## config.mk

```make
export PLATFORM = asap7
export DESIGN_NAME = colour_sensor_emulator_flat
export DESIGN_NICKNAME = d
export VERILOG_FILES = /design/src/rtl/colour_sensor_emulator_pkg.sv /design/src/rtl/colour_sensor_emulator_if.sv /design/src/rtl/colour_sensor_emulator_sync2.sv /design/src/rtl/colour_sensor_emulator.sv /design/src/flat_wrapper.sv
export SDC_FILE = /design/constraint.sdc
export NUM_CORES = 1
export LEC_CHECK = 0
export BUFFER_PORTS_ARGS = -buffer_cell BUFx2_ASAP7_75t_R
export CORE_MARGIN = 2
export CORE_UTILIZATION = 44
export CORNER = BC
export DETAILED_ROUTE_END_ITERATION = 8
export GPL_ROUTABILITY_DRIVEN = 0
export PLACE_DENSITY = 0.72
export RECOVER_POWER = 50
export SYNTH_ARGS = -nofsm -noshare
export SYNTH_HDL_FRONTEND = slang
export SYNTH_SLANG_ARGS = --single-unit
```

## constraint.sdc

```tcl
# times in ps, capacitances in fF
create_clock -name clk50 -period 1221 [get_ports clk50]
set_clock_uncertainty 5 [all_clocks]
set_input_delay 244.2 -clock clk50 [delete_from_list [all_inputs] [get_ports clk50]]
set_output_delay 244.2 -clock clk50 [all_outputs]
set_load 5 [all_outputs]
```

## src/rtl/colour_sensor_emulator_pkg.sv

```systemverilog
// colour_sensor_pkg: filter/scale encodings, multipliers and FSM states shared by sensor and driver sides
package colour_sensor_pkg;
    localparam logic [1:0] RED   = 2'b00;
    localparam logic [1:0] BLUE  = 2'b01;
    localparam logic [1:0] CLEAR = 2'b10;
    localparam logic [1:0] GREEN = 2'b11;
    localparam logic [1:0] SCL_OFF = 2'b00;
    localparam logic [1:0] SCL_2   = 2'b01;
    localparam logic [1:0] SCL_20  = 2'b10;
    localparam logic [1:0] SCL_100 = 2'b11;
    localparam logic [5:0] MULT_100 = 6'd1;
    localparam logic [5:0] MULT_20  = 6'd5;
    localparam logic [5:0] MULT_2   = 6'd50;
    typedef enum logic [1:0] {ST_OFF, ST_SETTLE, ST_RUN} state_e;
    function automatic logic [5:0] scale_mult(input logic [1:0] s);
        return s == SCL_100 ? MULT_100 : s == SCL_20 ? MULT_20 : s == SCL_2 ? MULT_2 : 6'd0;
    endfunction
endpackage

```

## src/rtl/colour_sensor_emulator_if.sv

```systemverilog
// colour_sensor_emulator_if: base-period register write bus
interface colour_sensor_emulator_if;
    logic        cfg_we;
    logic [1:0]  cfg_addr;
    logic [15:0] cfg_wdata;
    modport master (output cfg_we, cfg_addr, cfg_wdata);
    modport slave  (input cfg_we, cfg_addr, cfg_wdata);
endinterface

```

## src/rtl/colour_sensor_emulator_sync2.sv

```systemverilog
// sync2: two-flop synchronizer with synchronous active-low clear
module sync2 (
    input  logic clk50,
    input  logic rst_n,
    input  logic d,
    output logic q
);
    logic meta_q, meta_d, sync_q, sync_d;
    always_comb begin
        meta_d = d;
        sync_d = meta_q;
    end
    always_ff @(posedge clk50) begin
        if (!rst_n) begin
            meta_q <= 1'b0;
            sync_q <= 1'b0;
        end else begin
            meta_q <= meta_d;
            sync_q <= sync_d;
        end
    end
    assign q = sync_q;
endmodule

```

## src/rtl/colour_sensor_emulator.sv

```systemverilog
// colour_sensor_emulator: TCS3200-style sensor stand-in driving a scaled, per-filter square wave on OUT
module colour_sensor_emulator
    import colour_sensor_pkg::*;
#(
    parameter int CLK_HZ     = 50000000,
    parameter int SETTLE_CYC = 64,
    parameter int RST_RED    = 1000,
    parameter int RST_BLUE   = 1200,
    parameter int RST_CLEAR  = 400,
    parameter int RST_GREEN  = 1500
) (
    input  logic                     clk50,
    input  logic                     rst_n,
    input  logic                     S0,
    input  logic                     S1,
    input  logic                     S2,
    input  logic                     S3,
    colour_sensor_emulator_if.slave  cfg,
    output logic                     OUT,
    output logic                     out_active,
    output logic [15:0]              pulse_count
);
    if (CLK_HZ <= 0) begin : g_bad_clk
        $error("CLK_HZ must be positive");
    end
    logic [3:0] s_raw, s_sync, s_prev_q, s_prev_d;
    logic [3:0][15:0] base_q, base_d;
    state_e state_q, state_d;
    logic out_q, out_d, change, pwr_off;
    logic [15:0] pulse_q, pulse_d, settle_q, settle_d, base, eff_base;
    logic [21:0] hcnt_q, hcnt_d, high_q, high_d, low_q, low_d, period, high, low;
    assign s_raw = {S0, S1, S2, S3};
    for (genvar i = 0; i < 4; i++) begin : g_sync
        sync2 u_sync (.clk50(clk50), .rst_n(rst_n), .d(s_raw[i]), .q(s_sync[i]));
    end
    always_comb begin
        base_d = base_q;
        if (cfg.cfg_we) base_d[cfg.cfg_addr] = cfg.cfg_wdata;
        s_prev_d = s_sync;
        change   = s_sync != s_prev_q;
        pwr_off  = s_sync[3:2] == SCL_OFF;
        base     = base_q[s_sync[1:0]];
        eff_base = base < 16'd2 ? 16'd2 : base;
        period   = 22'(eff_base) * 22'(scale_mult(s_sync[3:2]));
        high     = period >> 1;
        low      = period - high;
        state_d  = state_q;
        out_d    = out_q;
        pulse_d  = pulse_q;
        settle_d = settle_q;
        hcnt_d   = hcnt_q;
        high_d   = high_q;
        low_d    = low_q;
        case (state_q)
            ST_OFF: begin
                out_d   = 1'b0;
                pulse_d = 16'd0;
                if (!pwr_off) begin
                    state_d  = ST_SETTLE;
                    settle_d = 16'd0;
                end
            end
            ST_SETTLE: begin
                if (pwr_off) state_d = ST_OFF;
                else if (change) settle_d = 16'd0;
                else if (settle_q == 16'(SETTLE_CYC - 1)) begin
                    state_d = ST_RUN;
                    out_d   = 1'b1;
                    pulse_d = 16'd1;
                    hcnt_d  = 22'd0;
                    high_d  = high;
                    low_d   = low;
                end else settle_d = settle_q + 16'd1;
            end
            ST_RUN: begin
                // a pin change beats a period boundary landing on the same cycle
                if (change) begin
                    state_d  = pwr_off ? ST_OFF : ST_SETTLE;
                    out_d    = 1'b0;
                    pulse_d  = 16'd0;
                    settle_d = 16'd0;
                end else if (out_q) begin
                    out_d  = hcnt_q != high_q - 22'd1;
                    hcnt_d = out_d ? hcnt_q + 22'd1 : 22'd0;
                end else if (hcnt_q == low_q - 22'd1) begin
                    out_d   = 1'b1;
                    hcnt_d  = 22'd0;
                    high_d  = high;
                    low_d   = low;
                    pulse_d = pulse_q == 16'hFFFF ? pulse_q : pulse_q + 16'd1;
                end else hcnt_d = hcnt_q + 22'd1;
            end
            default: state_d = ST_OFF;
        endcase
    end
    always_ff @(posedge clk50) begin
        if (!rst_n) begin
            state_q  <= ST_OFF;
            out_q    <= 1'b0;
            pulse_q  <= 16'd0;
            settle_q <= 16'd0;
            hcnt_q   <= 22'd0;
            high_q   <= 22'd0;
            low_q    <= 22'd0;
            s_prev_q <= 4'd0;
            base_q   <= {16'(RST_GREEN), 16'(RST_CLEAR), 16'(RST_BLUE), 16'(RST_RED)};
        end else begin
            state_q  <= state_d;
            out_q    <= out_d;
            pulse_q  <= pulse_d;
            settle_q <= settle_d;
            hcnt_q   <= hcnt_d;
            high_q   <= high_d;
            low_q    <= low_d;
            s_prev_q <= s_prev_d;
            base_q   <= base_d;
        end
    end
    assign OUT         = out_q;
    assign out_active  = state_q == ST_RUN;
    assign pulse_count = pulse_q;
endmodule

```

## src/flat_wrapper.sv

```systemverilog
// flat-port wrapper written by rule: the top's interface ports become plain ports
module colour_sensor_emulator_flat import colour_sensor_pkg::*;
#(
    parameter int CLK_HZ     = 50000000,
    parameter int SETTLE_CYC = 64,
    parameter int RST_RED    = 1000,
    parameter int RST_BLUE   = 1200,
    parameter int RST_CLEAR  = 400,
    parameter int RST_GREEN  = 1500
)
  (clk50, rst_n, S0, S1, S2, S3, OUT, out_active, pulse_count, cfg_cfg_we, cfg_cfg_addr, cfg_cfg_wdata);
  colour_sensor_emulator_if cfg_i ();
  input  logic clk50;
  input  logic rst_n;
  input  logic S0;
  input  logic S1;
  input  logic S2;
  input  logic S3;
  output logic OUT;
  output logic out_active;
  output logic [15:0] pulse_count;
  input wire logic [$bits(cfg_i.cfg_we)-1:0] cfg_cfg_we;
  input wire logic [$bits(cfg_i.cfg_addr)-1:0] cfg_cfg_addr;
  input wire logic [$bits(cfg_i.cfg_wdata)-1:0] cfg_cfg_wdata;
  assign cfg_i.cfg_we = cfg_cfg_we;
  assign cfg_i.cfg_addr = cfg_cfg_addr;
  assign cfg_i.cfg_wdata = cfg_cfg_wdata;
  colour_sensor_emulator #(.CLK_HZ(CLK_HZ), .SETTLE_CYC(SETTLE_CYC), .RST_RED(RST_RED), .RST_BLUE(RST_BLUE), .RST_CLEAR(RST_CLEAR), .RST_GREEN(RST_GREEN)) u_core (.clk50(clk50), .rst_n(rst_n), .S0(S0), .S1(S1), .S2(S2), .S3(S3), .cfg(cfg_i), .OUT(OUT), .out_active(out_active), .pulse_count(pulse_count));
endmodule
```

## asap7_excerpts/config.mk

```make
# From asap7/config.mk (excerpt)
# A value set with ?= is a default, which the design's own settings replace.
export DONT_USE_CELLS          = *x1p*_ASAP7* *xp*_ASAP7*
export DONT_USE_CELLS          += SDF* ICG*
export IO_PLACER_H             ?= M4
export IO_PLACER_V             ?= M5
export MIN_ROUTING_LAYER       ?= M2
export MIN_CLK_ROUTING_LAYER   ?= M4
export MAX_ROUTING_LAYER       ?= M7
```

## asap7_excerpts/tech.lef

```lef
# From asap7/lef/asap7_tech_1x_201209.lef (excerpt)
LAYER M1
  TYPE ROUTING ;
  DIRECTION VERTICAL ;
  PITCH 0.036 ;
  WIDTH 0.018 ;
END M1
LAYER M2
  TYPE ROUTING ;
  DIRECTION HORIZONTAL ;
  WIDTH 0.018 ;
  PITCH 0.045 0.036 ;
END M2
LAYER M3
  TYPE ROUTING ;
  DIRECTION VERTICAL ;
  PITCH 0.036 ;
  WIDTH 0.018 ;
END M3
LAYER M4
  TYPE ROUTING ;
  DIRECTION HORIZONTAL ;
  PITCH 0.048 ;
  WIDTH 0.024 ;
END M4
LAYER M5
  TYPE ROUTING ;
  DIRECTION VERTICAL ;
  PITCH 0.048 ;
  WIDTH 0.024 ;
END M5
LAYER M6
  TYPE ROUTING ;
  DIRECTION HORIZONTAL ;
  PITCH 0.064 ;
  WIDTH 0.032 ;
END M6
LAYER M7
  TYPE ROUTING ;
  DIRECTION VERTICAL ;
  PITCH 0.064 ;
  WIDTH 0.032 ;
  TYPE ROUTING ;
  DIRECTION VERTICAL ;
END M7
# From asap7/lef/asap7sc7p5t_28_R_1x_220121a.lef (excerpt)
SITE asap7sc7p5t
  CLASS CORE ;
  SIZE 0.054 BY 0.270 ;
END asap7sc7p5t
```

## asap7_excerpts/setRC.tcl

```tcl
# From asap7/setRC.tcl (excerpt)
# kohm/um and fF/um, for estimates until the routed wires are extracted.
set_layer_rc -layer M2 -resistance 4.62311E-02 -capacitance 1.84542E-01
set_layer_rc -layer M3 -resistance 3.63251E-02 -capacitance 1.53955E-01
set_layer_rc -layer M4 -resistance 2.03083E-02 -capacitance 1.89434E-01
set_layer_rc -layer M5 -resistance 1.93005E-02 -capacitance 1.71593E-01
set_layer_rc -layer M6 -resistance 1.18619E-02 -capacitance 1.76146E-01
set_layer_rc -layer M7 -resistance 1.25311E-02 -capacitance 1.47030E-01
set_wire_rc -signal -resistance 3.23151E-02 -capacitance 1.73323E-01
set_wire_rc -clock -resistance 5.13971E-02 -capacitance 1.44549E-01
```

## asap7_excerpts/cells.lib

```liberty
/* Excerpt of the cell library that the flow read, with its values unchanged. It holds, for a
   selection of cell families, the type with the most instances after synthesis of run 1. It also
   covers part of the worst setup path after layout of run 1. Delay tables are given for some arcs
   of that path, cut to the rows and columns near its slews and loads. Where several tables fit an
   arc's edges, the slowest sets its delay; tables that set no delay on this path are left out.
   Units and nominal conditions, the same in each file, are given once. Everything else is left out.
   */
/* asap7/lib/NLDM/asap7sc7p5t_AO_RVT_FF_nldm_211120.lib.gz */
library (asap7sc7p5t_AO_RVT_FF_nldm_211120) {
  delay_model : table_lookup;
  capacitive_load_unit (1,ff);
  leakage_power_unit : "1pW";
  time_unit : "1ps";
  voltage_unit : "1V";
  nom_temperature : 0;
  nom_voltage : 0.77;
  operating_conditions (PVT_0P77V_0C) {
    process : 1;
    temperature : 0;
    voltage : 0.77;
  }
  lu_table_template (delay_template_7x7_x1) {
    variable_1 : input_net_transition;
    variable_2 : total_output_net_capacitance;
  }
  cell (AOI22x1_ASAP7_75t_R) {
    area : 0.1458;
    pin (Y) {
      direction : output;
      function : "(!A1 * !B1) + (!A1 * !B2) + (!A2 * !B1) + (!A2 * !B2)";
      timing () {
        related_pin : "B1";
        timing_sense : negative_unate;
        timing_type : combinational;
        when : "(!A1 * !A2 * B2)";
        cell_fall (delay_template_7x7_x1) {
          index_1 ("20, 40");
          index_2 ("0.72, 1.44, 2.88");
          values ( \
            "9.67761, 11.4038, 14.5417", \
            "11.8297, 13.8051, 17.5339" \
          );
        }
      }
    }
    pin (A1) {
      direction : input;
      capacitance : 1.19891;
    }
    pin (A2) {
      direction : input;
      capacitance : 1.33496;
    }
    pin (B1) {
      direction : input;
      capacitance : 1.10319;
    }
    pin (B2) {
      direction : input;
      capacitance : 1.24856;
    }
  }
}
/* asap7/lib/NLDM/asap7sc7p5t_INVBUF_RVT_FF_nldm_220122.lib.gz */
library (asap7sc7p5t_INVBUF_RVT_FF_nldm_211120) {
  lu_table_template (delay_template_7x7_x1) {
    variable_1 : input_net_transition;
    variable_2 : total_output_net_capacitance;
  }
  cell (BUFx2_ASAP7_75t_R) {
    area : 0.0729;
    pin (Y) {
      direction : output;
      function : "A";
      timing () {
        related_pin : "A";
        timing_sense : positive_unate;
        timing_type : combinational;
        cell_fall (delay_template_7x7_x1) {
          index_1 ("10, 20, 40");
          index_2 ("23.04, 46.08, 92.16");
          values ( \
            "41.4448, 68.2199, 121.71", \
            "44.5322, 71.325, 124.821", \
            "49.6531, 76.4239, 129.922" \
          );
        }
      }
    }
    pin (A) {
      direction : input;
      capacitance : 0.577042;
    }
  }
}
/* asap7/lib/NLDM/asap7sc7p5t_OA_RVT_FF_nldm_211120.lib.gz */
library (asap7sc7p5t_OA_RVT_FF_nldm_211120) {
  lu_table_template (delay_template_7x7_x1) {
    variable_1 : input_net_transition;
    variable_2 : total_output_net_capacitance;
  }
  cell (OA211x2_ASAP7_75t_R) {
    area : 0.11664;
    leakage_power () {
      value : 109.87;
    }
    pin (Y) {
      direction : output;
      function : "(A1 * B * C) + (A2 * B * C)";
    }
    pin (A1) {
      direction : input;
      capacitance : 0.541166;
    }
    pin (A2) {
      direction : input;
      capacitance : 0.570419;
    }
    pin (B) {
      direction : input;
      capacitance : 0.437017;
    }
    pin (C) {
      direction : input;
      capacitance : 0.447261;
    }
  }
  cell (OAI21x1_ASAP7_75t_R) {
    area : 0.11664;
    pin (Y) {
      direction : output;
      function : "(!A1 * !A2) + (!B)";
      timing () {
        related_pin : "A1";
        timing_sense : negative_unate;
        timing_type : combinational;
        cell_rise (delay_template_7x7_x1) {
          index_1 ("40, 80");
          index_2 ("2.88, 5.76");
          values ( \
            "23.2044, 31.831", \
            "30.5066, 41.588" \
          );
        }
      }
    }
    pin (A1) {
      direction : input;
      capacitance : 1.23921;
    }
    pin (A2) {
      direction : input;
      capacitance : 1.07892;
    }
    pin (B) {
      direction : input;
      capacitance : 1.37889;
    }
  }
}
/* asap7/lib/NLDM/asap7sc7p5t_SIMPLE_RVT_FF_nldm_211120.lib.gz */
library (asap7sc7p5t_SIMPLE_RVT_FF_nldm_250407) {
  lu_table_template (delay_template_7x7) {
    variable_1 : input_net_transition;
    variable_2 : total_output_net_capacitance;
  }
  cell (AND2x2_ASAP7_75t_R) {
    area : 0.08748;
    pin (Y) {
      direction : output;
      function : "(A * B)";
      timing () {
        related_pin : "B";
        timing_sense : positive_unate;
        timing_type : combinational;
        cell_rise (delay_template_7x7) {
          index_1 ("5, 10, 20, 40");
          index_2 ("1.44, 2.88");
          values ( \
            "14.5526, 17.064", \
            "16.0074, 18.5079", \
            "18.674, 21.1732", \
            "22.2, 24.7497" \
          );
        }
      }
    }
    pin (A) {
      direction : input;
      capacitance : 0.565527;
    }
    pin (B) {
      direction : input;
      capacitance : 0.577011;
    }
  }
  cell (NAND2x1_ASAP7_75t_R) {
    area : 0.08748;
    cell_leakage_power : 73.0228;
    leakage_power () {
      value : 73.0228;
    }
    pin (Y) {
      direction : output;
      function : "(!A) + (!B)";
    }
    pin (A) {
      direction : input;
      capacitance : 1.07898;
    }
    pin (B) {
      direction : input;
      capacitance : 1.08055;
    }
  }
  cell (OR2x2_ASAP7_75t_R) {
    area : 0.08748;
    pin (Y) {
      direction : output;
      function : "(A) + (B)";
      timing () {
        related_pin : "A";
        timing_sense : positive_unate;
        timing_type : combinational;
        cell_fall (delay_template_7x7) {
          index_1 ("10, 20");
          index_2 ("1.44, 2.88");
          values ( \
            "17.8061, 20.2612", \
            "20.041, 22.4971" \
          );
        }
      }
    }
    pin (A) {
      direction : input;
      capacitance : 0.574119;
    }
    pin (B) {
      direction : input;
      capacitance : 0.572042;
    }
  }
}
/* asap7/lib/NLDM/asap7sc7p5t_SEQ_RVT_FF_nldm_220123.lib */
library (asap7sc7p5t_SEQ_RVT_FF_nldm_220123) {
  cell (DFFHQNx1_ASAP7_75t_R) {
    area : 0.2916;
    leakage_power () {
      value : 150.698;
    }
    pin (QN) {
      direction : output;
      function : "IQN";
    }
    pin (CLK) {
      direction : input;
      capacitance : 0.52201;
    }
    pin (D) {
      direction : input;
      capacitance : 0.62135;
    }
    ff (IQN,IQNN) {
      clocked_on : "CLK";
      next_state : "!D";
    }
  }
}
```

Use of the excerpt's cells after synthesis of run 1
{ "synth_cell_usage": {"columns": ["cell", "count", "total_area_um2"], "rows": [
  ["NAND2x1", 177, 15.484],
  ["DFFHQNx1", 170, 49.572],
  ["OA211x2", 120, 13.997],
  ["AND2x2", 77, 6.736],
  ["BUFx2", 71, 5.176],
  ["OR2x2", 41, 3.587],
  ["OAI21x1", 29, 3.383],
  ["AOI22x1", 3, 0.437],
  ["types not in the excerpt (37)", 672, 72.361],
  ["all cells", 1360, 170.732]
]} }

Worst setup path after layout of run 1, arc by arc
Extracted parasitics: loads include the wires, and delays are computed at the effective capacitance, not at the whole load.
{ "layout_launch": {"path_type": "register to register", "launch_clock_arrival_ps": 64.2} }
{ "layout_path_arcs": {"columns": ["cell", "pins", "edges", "input_wire_delay_ps", "input_transition_ps", "fanout", "output_load_fF", "arc_delay_ps"], "rows": [
  ["DFFHQNx1", "CLK->QN", "rise->fall", 0.0, 13.5, 1, 0.73, 34.7],
  ["BUFx2", "A->Y", "fall->fall", 0.1, 12.7, 62, 56.02, 55.5],
  ["OA211x2", "A2->Y", "fall->fall", 43.6, 206.0, 2, 1.73, 58.6],
  ["OR4x1", "D->Y", "fall->fall", 0.3, 16.1, 1, 0.62, 26.8],
  ["OR5x1", "C->Y", "fall->fall", 0.0, 9.2, 6, 6.19, 47.7],
  ["OAI21x1", "A1->Y", "fall->rise", 1.4, 41.3, 5, 4.25, 27.5],
  ["AND2x2", "B->Y", "rise->rise", 0.3, 36.9, 4, 2.63, 23.7],
  ["AND2x2", "A->Y", "rise->rise", 0.2, 13.6, 2, 1.52, 16.4],
  ["AO21x1", "B->Y", "rise->rise", 0.1, 8.7, 2, 1.80, 14.5],
  ["XOR2x2", "B->Y", "rise->fall", 0.1, 14.3, 1, 1.86, 21.7],
  ["FAx1", "CI->CON", "fall->rise", 0.1, 9.7, 4, 4.19, 33.1],
  ["FAx1", "CON->SN", "rise->fall", 0.0, 62.5, 2, 2.11, 23.9],
  ["[... 3 more ...]", null, null, null, null, null, null, null],
  ["OAI22x1", "A2->Y", "fall->rise", 0.2, 14.2, 2, 1.98, 13.4],
  ["AOI22x1", "B1->Y", "rise->fall", 0.3, 20.9, 1, 0.82, 10.0],
  ["OA21x2", "A1->Y", "fall->fall", 0.1, 13.3, 2, 2.14, 19.9],
  ["MAJx2", "C->Y", "fall->fall", 0.1, 10.0, 2, 1.91, 21.6],
  ["OA221x2", "B2->Y", "fall->fall", 0.2, 12.0, 1, 0.64, 23.2],
  ["OR2x2", "A->Y", "fall->fall", 0.0, 10.3, 2, 2.30, 19.3],
  ["MAJx2", "C->Y", "fall->fall", 0.2, 10.3, 1, 1.16, 20.4],
  ["MAJx2", "C->Y", "fall->fall", 0.1, 10.4, 2, 2.47, 22.7],
  ["OA31x2", "A3->Y", "fall->fall", 0.2, 12.6, 1, 1.21, 18.1],
  ["XNOR2x2", "A->Y", "fall->rise", 0.1, 8.9, 1, 0.66, 20.4],
  ["AO21x1", "A2->Y", "rise->rise", 0.0, 6.5, 1, 0.64, 12.5],
  ["AND2x2", "B->Y", "rise->rise", 0.0, 7.6, 1, 0.68, 14.0]
]} }
{ "layout_path_end": {"arrival_ps": 780.8, "required_ps": 1271.5, "slack_ps": 490.7} }

==> out/metrics.cfg, run 1 <==
[route]
finalWirelength_mm = 2.97
post_drt_wl_per_cell_um = 1.98
ant_nets = 0
drc_errors = 0
drt-vias-per-instance = 7.49
drtPass1Iterations = 6
detailedRoute.firstIterationViolations = 262
routed-via-count = 11263

[place]
place_hpwl_mm = 2.21
numPortBuffers = 42
placed_cells = 1471
postPlaceCellArea_um2 = 172

[critical_path]
r2r_setup_slack_ps = 491
critical_path.reg2reg.endpoint = u_core.low_q[19]$_SDFFE_PN0P_
worstSetupEndpoint = u_core.low_q[19]$_SDFFE_PN0P_
timing.critical_path.from = u_core.g_sync[1].u_sync.q$_SDFF_PN0_
worstSetupStartpointType = register
critPathKind = reg2reg
timing.critical_path.fanout_max = 62
critical_path_required_ps = 1272
worstRegToRegCells = 25
critPathCaptureType = register
critical_path_arrival_ps = 781
regToRegStartpoint = u_core.g_sync[1].u_sync.q$_SDFF_PN0_

[logic_synthesis]
synth_nets = 1406
syn_avg_cell_area_um2 = 0.126
syn-cell-area_um2 = 171
synthDistinctLibCells = 45
syn-instance-count = 1360
synth_area_leaders = DFFHQNx1 29%, NAND2x1 9.1%, OA211x2 8.2%, XNOR2x2 7.5%, XOR2x2 5.5%
netlist.area_leader.share = 0.290
synth-warning-count = 1
synth.most_common_cell = NAND2x1
synth.yosys.seq_area_share = 0.290
yosys_register_bits = 170
synth_common_cells = 177 x NAND2x1, 170 x DFFHQNx1, 120 x OA211x2, 112 x INVx1, 93 x AND3x1
synth_area_leader_cell = DFFHQNx1
async_flop_share = 0
synth_flop_cell = DFFHQNx1

[clock_network]
ctsRootBufferMaster = BUFx4
clock_latency_ps = 68
numCtsBuffers = 17
cts.clk_slew.worst_paths_ps = 14
post_cts.resized_instances = 0
tritoncts_clock_tree = built
clock_sinks = 170
post_cts_hold_buffer_count = 0
post-cts-setup-buffer-count = 0
cts_buffer_depth = 2
htree_num_levels = 4

[finish]
area_added_between_synthesis_and_finish_pct = 4.60
finish.instance_area_um2 = 179
insertedDiodeCount = 0
layout.nets = 1392
instances_no_fill = 1503
drive_gt1_frac = 0.372

[run_status]
status = completed

[timing]
timing.final.max_slew_violations = 0
slew-limit-headroom = 0.0678
final_period_minus_worst_setup_slack_ps = 730
finalHoldViolCount = 0
min_period_over_period = 0.598
grt_setup_unrepaired = no
fin_setup_tns_ps = 0
finalSetupViolations = 0
max_clk_rate_mhz = 1370
worst-slew-pin-transition_ps = 298

[job]
timing.max_cap.violations = 0

[die]
core-area_um2 = 381
number_of_cell_rows = 72
floorplan.die.width_um = 23.7
ioPinCount = 43
floorplan.initialDensity = 0.448
fp.dieArea_um2 = 562
die_y_um = 23.7

[power]
power_mw = 0.518
cellLeakagePower_nw = 125
cell_pwr_density_nw_per_um2 = 2900
worst_voltage_drop_across_the_vdd_grid_mv = 1.02

[global_routing]
grt_remaining_overflow = 0
grt_use_total = 0.0632
grt_pass1_vias = 10219
grt_pass1_wl_mm = 4.87
grt_max_degree = 81

[min_path]
min-delay-path-class = reg2reg

through the flow:
step                      setup WS, ps  hold slack, ps  utilization
after CTS                          502            36.2        0.469
after global routing               466            37.5        0.469
final                              491            36.0        0.469
after detailed placement           498            37.1        0.452
after floorplan                    586            36.3            -
after global placement             513            37.2        0.452
power breakdown:
part | leakage (nW) | switching [mW] | total, mW | internal [mW]
registers | 27.2 | 0.00424 | 0.220 | 0.216
clock network | 5.36 | 0.0918 | 0.206 | 0.114
logic | 92.8 | 0.0467 | 0.0924 | 0.0456
total | 125 | 0.143 | 0.518 | 0.375
registers in the layout, indices dropped and copies added (netlist names), 4 cells and up:
register,cells
u_core.base_q,64
u_core.g_sync.u_sync.meta_q,4
u_core.g_sync.u_sync.q,4
u_core.hcnt_q,22
u_core.high_q,16
u_core.low_q,21
u_core.pulse_count,16
u_core.s_prev_q,4
u_core.settle_q,16
how the worst min path moves through the flow:
stage / cells past startpoint / slack, ps / startpoint / to
2_1_floorplan: 2 / 36 / u_core.g_sync[0].u_sync.meta_q$_SDFF_PN0_ / u_core.g_sync[0].u_sync.q$_SDFF_PN0_
3_3_place_gp: 2 / 37 / u_core.g_sync[2].u_sync.meta_q$_SDFF_PN0_ / u_core.g_sync[2].u_sync.q$_SDFF_PN0_
3_5_place_dp: 2 / 37 / u_core.g_sync[1].u_sync.meta_q$_SDFF_PN0_ / u_core.g_sync[1].u_sync.q$_SDFF_PN0_
4_1_cts: 2 / 36 / u_core.g_sync[2].u_sync.meta_q$_SDFF_PN0_ / u_core.g_sync[2].u_sync.q$_SDFF_PN0_
5_1_grt: 2 / 37 / u_core.g_sync[2].u_sync.meta_q$_SDFF_PN0_ / u_core.g_sync[2].u_sync.q$_SDFF_PN0_
6_report: 2 / 36 / u_core.g_sync[2].u_sync.meta_q$_SDFF_PN0_ / u_core.g_sync[2].u_sync.q$_SDFF_PN0_
critical path: stages (launching register included):
cell      delay (ps)
DFFHQNx1          35
BUFx2             56
OA211x2           59
OR4x1             27
OR5x1             48
OAI21x1           27
AND2x2            24
AND2x2            16
AO21x1            15
XOR2x2            22
FAx1              57
INVx1             18
FAx1              23
MAJx2             28
OAI22x1           13
AOI22x1           10
OA21x2            20
MAJx2             22
OA221x2           23
OR2x2             19
MAJx2             20
MAJx2             23
OA31x2            18
XNOR2x2           20
AO21x1            13
AND2x2            14
layout make-up:
type                       count  area [µm²]
inverter                     112        4.90
fill                        1785         202
tap                          144        4.20
clock buffer                  22        4.62
sequential                   170        49.6
clock inverter                10        1.75
timing repair buffer          45        3.30
multi-input combinational   1000         110
per-layer routing:
metal | share of wire | track usage | wire (µm) | vias up
M1 | - | - | - | 4562
M2 | 0.43 | 0.153 | 1280 | 6221
M3 | 0.49 | 0.124 | 1450 | 435
M4 | 0.064 | 0.0161 | 191 | 43
M5 | 0.018 | 0.0131 | 54 | 2
M6 | 0.00034 | 0 | 1 | 0
M7 | 0 | 0 | 0 | -
kinds of logic after synthesis:
family                   Yosys count  share of synthesized area
AND/OR/NAND/NOR                  536                      0.286
AO/OA/AOI/OAI                    288                      0.191
buffers and inverters            190                     0.0638
flip-flops                       170                      0.290
XOR/XNOR                         144                      0.136
adder cells (fa/ha/maj)           32                     0.0336
layout by cell type (no fill, tap or decap), drive strengths merged:
cell type  netlist  layout
AO22            13      13
CKINVDC          0       3
NAND2          177     177
AND2            79      79
AOI221           1       1
AOI22            3       3
MAJ             11      11
AND4            24      24
OAI22            1       1
AO31             1       1
OA31             3       3
NOR3             1       1
AND5            10      10
NAND3            4       4
OA221            3       3
INV            112     119
XOR2            61      61
OR5             11      11
AND3            93      93
AO21            70      70
BUF             78      67
AO32             6       6
AOI21            8       8
FA              21      21
OR4             10      10
OR2             41      41
XNOR2           83      83
OA21            24      24
DFFHQN         170     170
NOR2            50      50
OA22             1       1
OAI21           29      29
AO221            5       5
OR3             36      36
OA211          120     120
Power figures use the tool's default switching activity.
==> inputs of run 2 (changes only) <==
Settings changed: PLACE_DENSITY 0.72 to 0.74.
Clock period 1221 ps to 630 ps, I/O delays scaled along.
==> run 2 against run 1 <==
Against the previous run:
- clock power grew 89%
- critical path depth down 4
- cell count rose by 2.3%
- largest cell class unchanged
- power increased by 94%
- die area is the same
- register-to-register slack got worse by 480 ps
- cell area up 1.8%
- maximum frequency increased by 19%
- sequential share of layout area down 0.47 points
==> out/metrics.cfg, run 2 (same netlist as run 1, synthesis figures left out) <==
[run_status]
status = completed  ; unchanged

[critical_path]
worstRegToRegCells = 21  ; was 25
critical_path_arrival_ps = 665  ; was 781 ps
worstSetupStartpointType = register  ; unchanged
critPathCaptureType = register  ; unchanged
critical_path_required_ps = 680  ; was 1272 ps
critPathKind = reg2reg  ; unchanged
timing.critical_path.fanout_max = 21  ; was 62

[finish]
insertedDiodeCount = 0  ; unchanged
max_reg_flops = 64  ; unchanged
finish.instance_area_um2 = 182  ; was 179 µm²
layout.nets = 1426  ; was 1,392
commonest_non_fill_non_tap_cells_in_the_layout = 177 x NAND2x1, 169 x DFFHQNx1, 120 x OA211x2  ; was 177 x NAND2x1, 170 x DFFHQNx1, 120 x OA211x2
leading_cell_type_in_the_layout_fill_and_taps_excluded = NAND2x1  ; unchanged
area_added_between_synthesis_and_finish_pct = 6.44  ; was 4.60%
drive_gt1_frac = 0.389  ; was 0.372
biggestRegsByFlops = u_core.base_q x64, u_core.hcnt_q x22, u_core.low_q x21  ; unchanged
finish.utilization = 0.477  ; was 0.469
regMostFlops = u_core.base_q  ; unchanged

[min_path]
min-delay-path-class = reg2reg  ; unchanged
whs_path_depth = 2  ; unchanged

[timing]
slew-limit-headroom = 0.310  ; was 0.0678
min_period_over_period = 0.977  ; was 0.598
finalHoldWorstSlack_ps = 33.8  ; was 36.0 ps
timing.final.max_slew_violations = 0  ; unchanged
fin_setup_tns_ps = 0  ; unchanged
worst-slew-pin-transition_ps = 221  ; was 298 ps
grt_setup_unrepaired = yes  ; was no
final_period_minus_worst_setup_slack_ps = 615  ; was 730 ps
finalHoldViolCount = 0  ; unchanged
max_clk_rate_mhz = 1620  ; was 1370 MHz
finalSetupViolations = 0  ; unchanged

[global_routing]
grt_pass1_vias = 10476  ; was 10,219
grt_max_degree = 74  ; was 81
grt_remaining_overflow = 0  ; unchanged
grt_pass1_wl_mm = 4.97  ; was 4.87 mm
grt_use_total = 0.0646  ; was 0.0632

[power]
cell_pwr_density_nw_per_um2 = 5530  ; was 2900 nW/µm²
cellLeakagePower_nw = 129  ; was 125 nW
worst_voltage_drop_across_the_vdd_grid_mv = 3.27  ; was 1.02 mV

[route]
routed-via-count = 11422  ; was 11,263
drc_errors = 0  ; unchanged
finalWirelength_mm = 3.02  ; was 2.97 mm
post_drt_wl_per_cell_um = 1.96  ; was 1.98 µm
drtPass1Iterations = 4  ; was 6
detailedRoute.firstIterationViolations = 378  ; was 262
drt-vias-per-instance = 7.43  ; was 7.49
ant_nets = 0  ; unchanged

[clock_network]
htree_num_levels = 4  ; unchanged
clock_sinks = 170  ; unchanged
post_cts_hold_buffer_count = 0  ; unchanged
tritoncts_clock_tree = built  ; unchanged
clock_latency_ps = 69  ; was 68 ps
cts.clk_slew.worst_paths_ps = 14  ; about the same
numCtsBuffers = 17  ; unchanged
cts_buffer_depth = 2  ; unchanged
ctsRootBufferMaster = BUFx4  ; unchanged

[place]
place_hpwl_mm = 2.27  ; was 2.21 mm
postPlaceCellArea_um2 = 175  ; was 172 µm²
numPortBuffers = 42  ; unchanged

[die]
die_y_um = 23.7  ; unchanged
ioPinCount = 43  ; unchanged
number_of_cell_rows = 72  ; unchanged
fp.dieArea_um2 = 562  ; unchanged
floorplan.die.width_um = 23.7  ; unchanged
core-area_um2 = 381  ; unchanged
floorplan.initialDensity = 0.448  ; unchanged

[job]
timing.max_cap.violations = 0  ; unchanged

## run 2: cell count changes in the layout (fill, tap and decap cells not counted), sizes merged
cell,before,now
BUF,67,100
INV,119,120
## run 2: area by class of cell
class                   instances  area [µm²]
flip-flops and latches        170        49.6
inverters                     112        4.91
clock buffers                  21        4.48
multi-input cells            1000         110
repair buffers                 79        6.53
clock inverters                11        1.76
well taps                     144        4.20
fillers                      1886         199
## run 2: critical path, stage by stage, from the launching register on
cell      delay, ps
DFFHQNx1         49
BUFx6f           24
NAND2x1           8
OA211x2          27
OR4x1            27
OR5x1            43
OA21x2           24
OR3x1            25
FAx1             45
FAx1             54
BUFx3            21
OR2x2            20
MAJx2            21
OA211x2          30
NAND2x1          11
AO31x2           19
AND2x2           17
XOR2x2           32
AND3x1           27
AND3x1           21
XOR2x2           25
OA211x2          18
## run 2: worst paths after layout
kind                                             start                              endpoint  slack, ps
min          u_core.g_sync[3].u_sync.meta_q$_SDFF_PN0_  u_core.g_sync[3].u_sync.q$_SDFF_PN0_         34
min reg2reg  u_core.g_sync[3].u_sync.meta_q$_SDFF_PN0_  u_core.g_sync[3].u_sync.q$_SDFF_PN0_         34
max reg2reg       u_core.g_sync[1].u_sync.q$_SDFF_PN0_         u_core.low_q[13]$_SDFFE_PN0P_         15
max               u_core.g_sync[1].u_sync.q$_SDFF_PN0_         u_core.low_q[13]$_SDFFE_PN0P_         15
## run 2: repair_timing
item,in CTS,in global routing
pin swaps,1,4
gates resized for setup,0,1
endpoints found under the setup margin,4,4
setup buffers,1,4
## run 2: per-stage QoR
| stage | total power [mW] | setup WS, ps | std cells |
|---|---|---|---|
| 5_1_grt | 1.03 | -2.84 | 1537 |
| 2_1_floorplan | 0.603 | 1.61 | 1360 |
| 6_report | 1.00 | 14.6 | 1537 |
| 3_3_place_gp | 0.624 | -1.16 | 1500 |
| 3_5_place_dp | 0.626 | -7.92 | 1500 |
| 4_1_cts | 1.01 | 3.40 | 1533 |
## run 2: power by group
part           total [mW]  internal (mW)  switching, mW  leakage, nW
clock network       0.390          0.214          0.176         5.21
registers           0.426          0.418        0.00758         27.2
logic               0.188         0.0945         0.0938         96.9
total                1.00          0.727          0.278          129
## run 2: routing by layer
metal / global-route usage / wire length (µm) / vias to the layer above
M1: - / - / 4630
M2: 0.157 / 1300 / 6321
M3: 0.128 / 1480 / 423
M4: 0.0173 / 194 / 48
M5: 0.0106 / 43 / 0
M6: 0 / 0 / 0
M7: 0 / 0 / -
==> inputs of run 3 (changes only) <==
Settings changed: PLACE_DENSITY 0.74 to unset, PLACE_DENSITY_LB_ADDON set to 0.15.
Clock period 630 ps to 500 ps, I/O delays scaled along.
==> run 3 against run 2 <==
Against the previous run:
- the run now ends with setup timing unresolved
- hold slack improved by 0.34 ps
- global-route usage rose by 0.52 points
- critical endpoint is now u_core.low_q[19]$_SDFFE_PN0P_
- die area did not move
- largest cell class unchanged
==> out/metrics.cfg, run 3 (same netlist as run 1, synthesis figures left out) <==
[run_status]
status = finished, violations left  ; was completed
failed_checks = setup timing

[clock_network]
htree_num_levels = 4  ; unchanged
ctsRootBufferMaster = BUFx4  ; unchanged
tritoncts_clock_tree = built  ; unchanged
clock_sinks = 170  ; unchanged
cts.clk_slew.worst_paths_ps = 14  ; about the same
post_cts_hold_buffer_count = 0  ; unchanged
clock_latency_ps = 70  ; was 69 ps
numCtsBuffers = 17  ; unchanged
cts_buffer_depth = 2  ; unchanged

[finish]
layout.nets = 1557  ; was 1,426
leading_cell_type_in_the_layout_fill_and_taps_excluded = NAND2x1  ; unchanged
instances_no_fill = 1667  ; was 1,537
insertedDiodeCount = 0  ; unchanged
max_reg_flops = 64  ; unchanged
drive_gt1_frac = 0.445  ; was 0.389
commonest_non_fill_non_tap_cells_in_the_layout = 176 x NAND2x1, 168 x DFFHQNx1, 156 x BUFx3  ; was 177 x NAND2x1, 169 x DFFHQNx1, 120 x OA211x2
biggestRegsByFlops = u_core.base_q x64, u_core.hcnt_q x22, u_core.low_q x21  ; unchanged
regMostFlops = u_core.base_q  ; unchanged
area_added_between_synthesis_and_finish_pct = 13.9  ; was 6.44%
finish.utilization = 0.510  ; was 0.477

[timing]
fin_ws_ps = -102  ; was 14.6 ps
finalHoldViolCount = 0  ; unchanged
timing.final.max_slew_violations = 0  ; unchanged
min_period_over_period = 1.20  ; was 0.977
worst-slew-pin-transition_ps = 213  ; was 221 ps
final_period_minus_worst_setup_slack_ps = 602  ; was 615 ps
fin_setup_tns_ps = -1155  ; was 0 ps
grt_setup_unrepaired = yes  ; unchanged
finalSetupViolations = 21  ; was 0
slew-limit-headroom = 0.335  ; was 0.310
max_clk_rate_mhz = 1660  ; was 1620 MHz

[critical_path]
critical_path.slowest_cell = DFFHQNx2  ; was FAx1
critPathKind = reg2reg  ; unchanged
critical_path_arrival_ps = 653  ; was 665 ps
path_common_cell = MAJx2  ; was OA211x2
critical_path.reg2reg.endpoint = u_core.low_q[19]$_SDFFE_PN0P_  ; was u_core.low_q[13]$_SDFFE_PN0P_
worstSetupStartpointType = register  ; unchanged
critical_path_required_ps = 551  ; was 680 ps
regToRegStartpoint = u_core.g_sync[1].u_sync.q$_SDFF_PN0_  ; unchanged
r2r_setup_slack_ps = -102  ; was 15 ps
worstRegToRegCells = 25  ; was 21
critical-path-max-stage-delay_ps = 53  ; was 54 ps
critPathCaptureType = register  ; unchanged
timing.critical_path.fanout_max = 10  ; was 21

[power]
cell_pwr_density_nw_per_um2 = 7100  ; was 5530 nW/µm²
cellLeakagePower_nw = 146  ; was 129 nW
worst_voltage_drop_across_the_vdd_grid_mv = 2.68  ; was 3.27 mV
power_mw = 1.38  ; was 1.00 mW

[global_routing]
grt_pass1_wl_mm = 5.25  ; was 4.97 mm
grt_max_degree = 77  ; was 74
grt_use_total = 0.0698  ; was 0.0646
grt_remaining_overflow = 0  ; unchanged
grt_pass1_vias = 11024  ; was 10,476

[min_path]
worstHoldEndpoint = u_core.g_sync[3].u_sync.q$_SDFF_PN0_  ; unchanged
whs_path_depth = 2  ; unchanged
holdCritStartpoint = u_core.g_sync[3].u_sync.meta_q$_SDFF_PN0_  ; unchanged
min-delay-path-class = reg2reg  ; unchanged

[route]
drc_errors = 0  ; unchanged
finalWirelength_mm = 3.19  ; was 3.02 mm
post_drt_wl_per_cell_um = 1.91  ; was 1.96 µm
drt-vias-per-instance = 7.03  ; was 7.43
drtPass1Iterations = 4  ; unchanged
routed-via-count = 11713  ; was 11,422
ant_nets = 0  ; unchanged
detailedRoute.firstIterationViolations = 304  ; was 378

[job]
timing.max_cap.violations = 0  ; unchanged

[place]
place_hpwl_mm = 2.50  ; was 2.27 mm
placement.setup.worst_slack_ps = -118  ; was -7.92 ps
numPortBuffers = 42  ; unchanged
placed_cells = 1633  ; was 1,500

[die]
floorplan.die.width_um = 23.7  ; unchanged
fp.dieArea_um2 = 562  ; unchanged
ioPinCount = 43  ; unchanged
die_y_um = 23.7  ; unchanged
core-area_um2 = 381  ; unchanged
floorplan.initialDensity = 0.448  ; unchanged
number_of_cell_rows = 72  ; unchanged

run 3: cell count changes in the layout (fill, tap and decap cells not counted), sizes merged:
cell,change
CKINVDC,-1
BUF,+135
INV,-4
run 3: worst max-delay path by stage:
stage,cells past startpoint,slack (ps),to,from
2_1_floorplan,25,-117,u_core.low_q[19]$_SDFFE_PN0P_,u_core.g_sync[0].u_sync.q$_SDFF_PN0_
3_3_place_gp,22,-115,u_core.low_q[19]$_SDFFE_PN0P_,u_core.g_sync[1].u_sync.q$_SDFF_PN0_
3_5_place_dp,22,-118,u_core.low_q[19]$_SDFFE_PN0P_,u_core.g_sync[1].u_sync.q$_SDFF_PN0_
4_1_cts,25,-100,u_core.low_q[19]$_SDFFE_PN0P_,u_core.g_sync[1].u_sync.q$_SDFF_PN0_
5_1_grt,25,-118,u_core.low_q[19]$_SDFFE_PN0P_,u_core.g_sync[1].u_sync.q$_SDFF_PN0_
6_report,25,-102,u_core.low_q[19]$_SDFFE_PN0P_,u_core.g_sync[1].u_sync.q$_SDFF_PN0_
run 3: what timing repair did:
item,4_1_cts,5_1_grt
cloned,1,0
setup buffers,1,1
pin swaps,8,2
endpoints found under the setup margin,22,21
resized for setup,11,2
run 3: where the power goes:
part / switching (mW) / internal, mW / leakage, nW
clock network: 0.213 / 0.349 / 6.28
registers: 0.00886 / 0.527 / 27.3
logic: 0.128 / 0.156 / 113
total: 0.349 / 1.03 / 146
run 3: final cells by class:
type | instances | area, µm²
fill | 1986 | 187
multi-input combinational | 1000 | 110
sequential | 170 | 49.6
timing repair buffer | 210 | 18.6
clock buffer | 25 | 5.89
inverter | 112 | 4.94
tap | 144 | 4.20
clock inverter | 6 | 1.05
run 3: per-stage QoR:
stage | instance area (µm²) | hold WS (ps)
finish | 194 | 34.2
global route | 194 | 33.9
CTS | 195 | 35.4
detailed placement | 187 | 37.4
global placement | 187 | 37.4
floorplan | 171 | 36.3
run 3: worst max-delay path: cells and delay by family (launching register included):
family          cells  cell delay (ps)
compound gates      9              163
xor+xnor            2               48
fa+ha+maj           6              151
buf+inv             3               57
flops               1               53
simple gates        5              109
run 3: layer usage:
metal	vias up	track usage	routed length, µm
M7	-	0	0
M2	6505	0.162	1390
M3	269	0.146	1630
M6	0	0	0
M4	49	0.0159	124
M1	4890	-	-
M5	0	0.0141	55
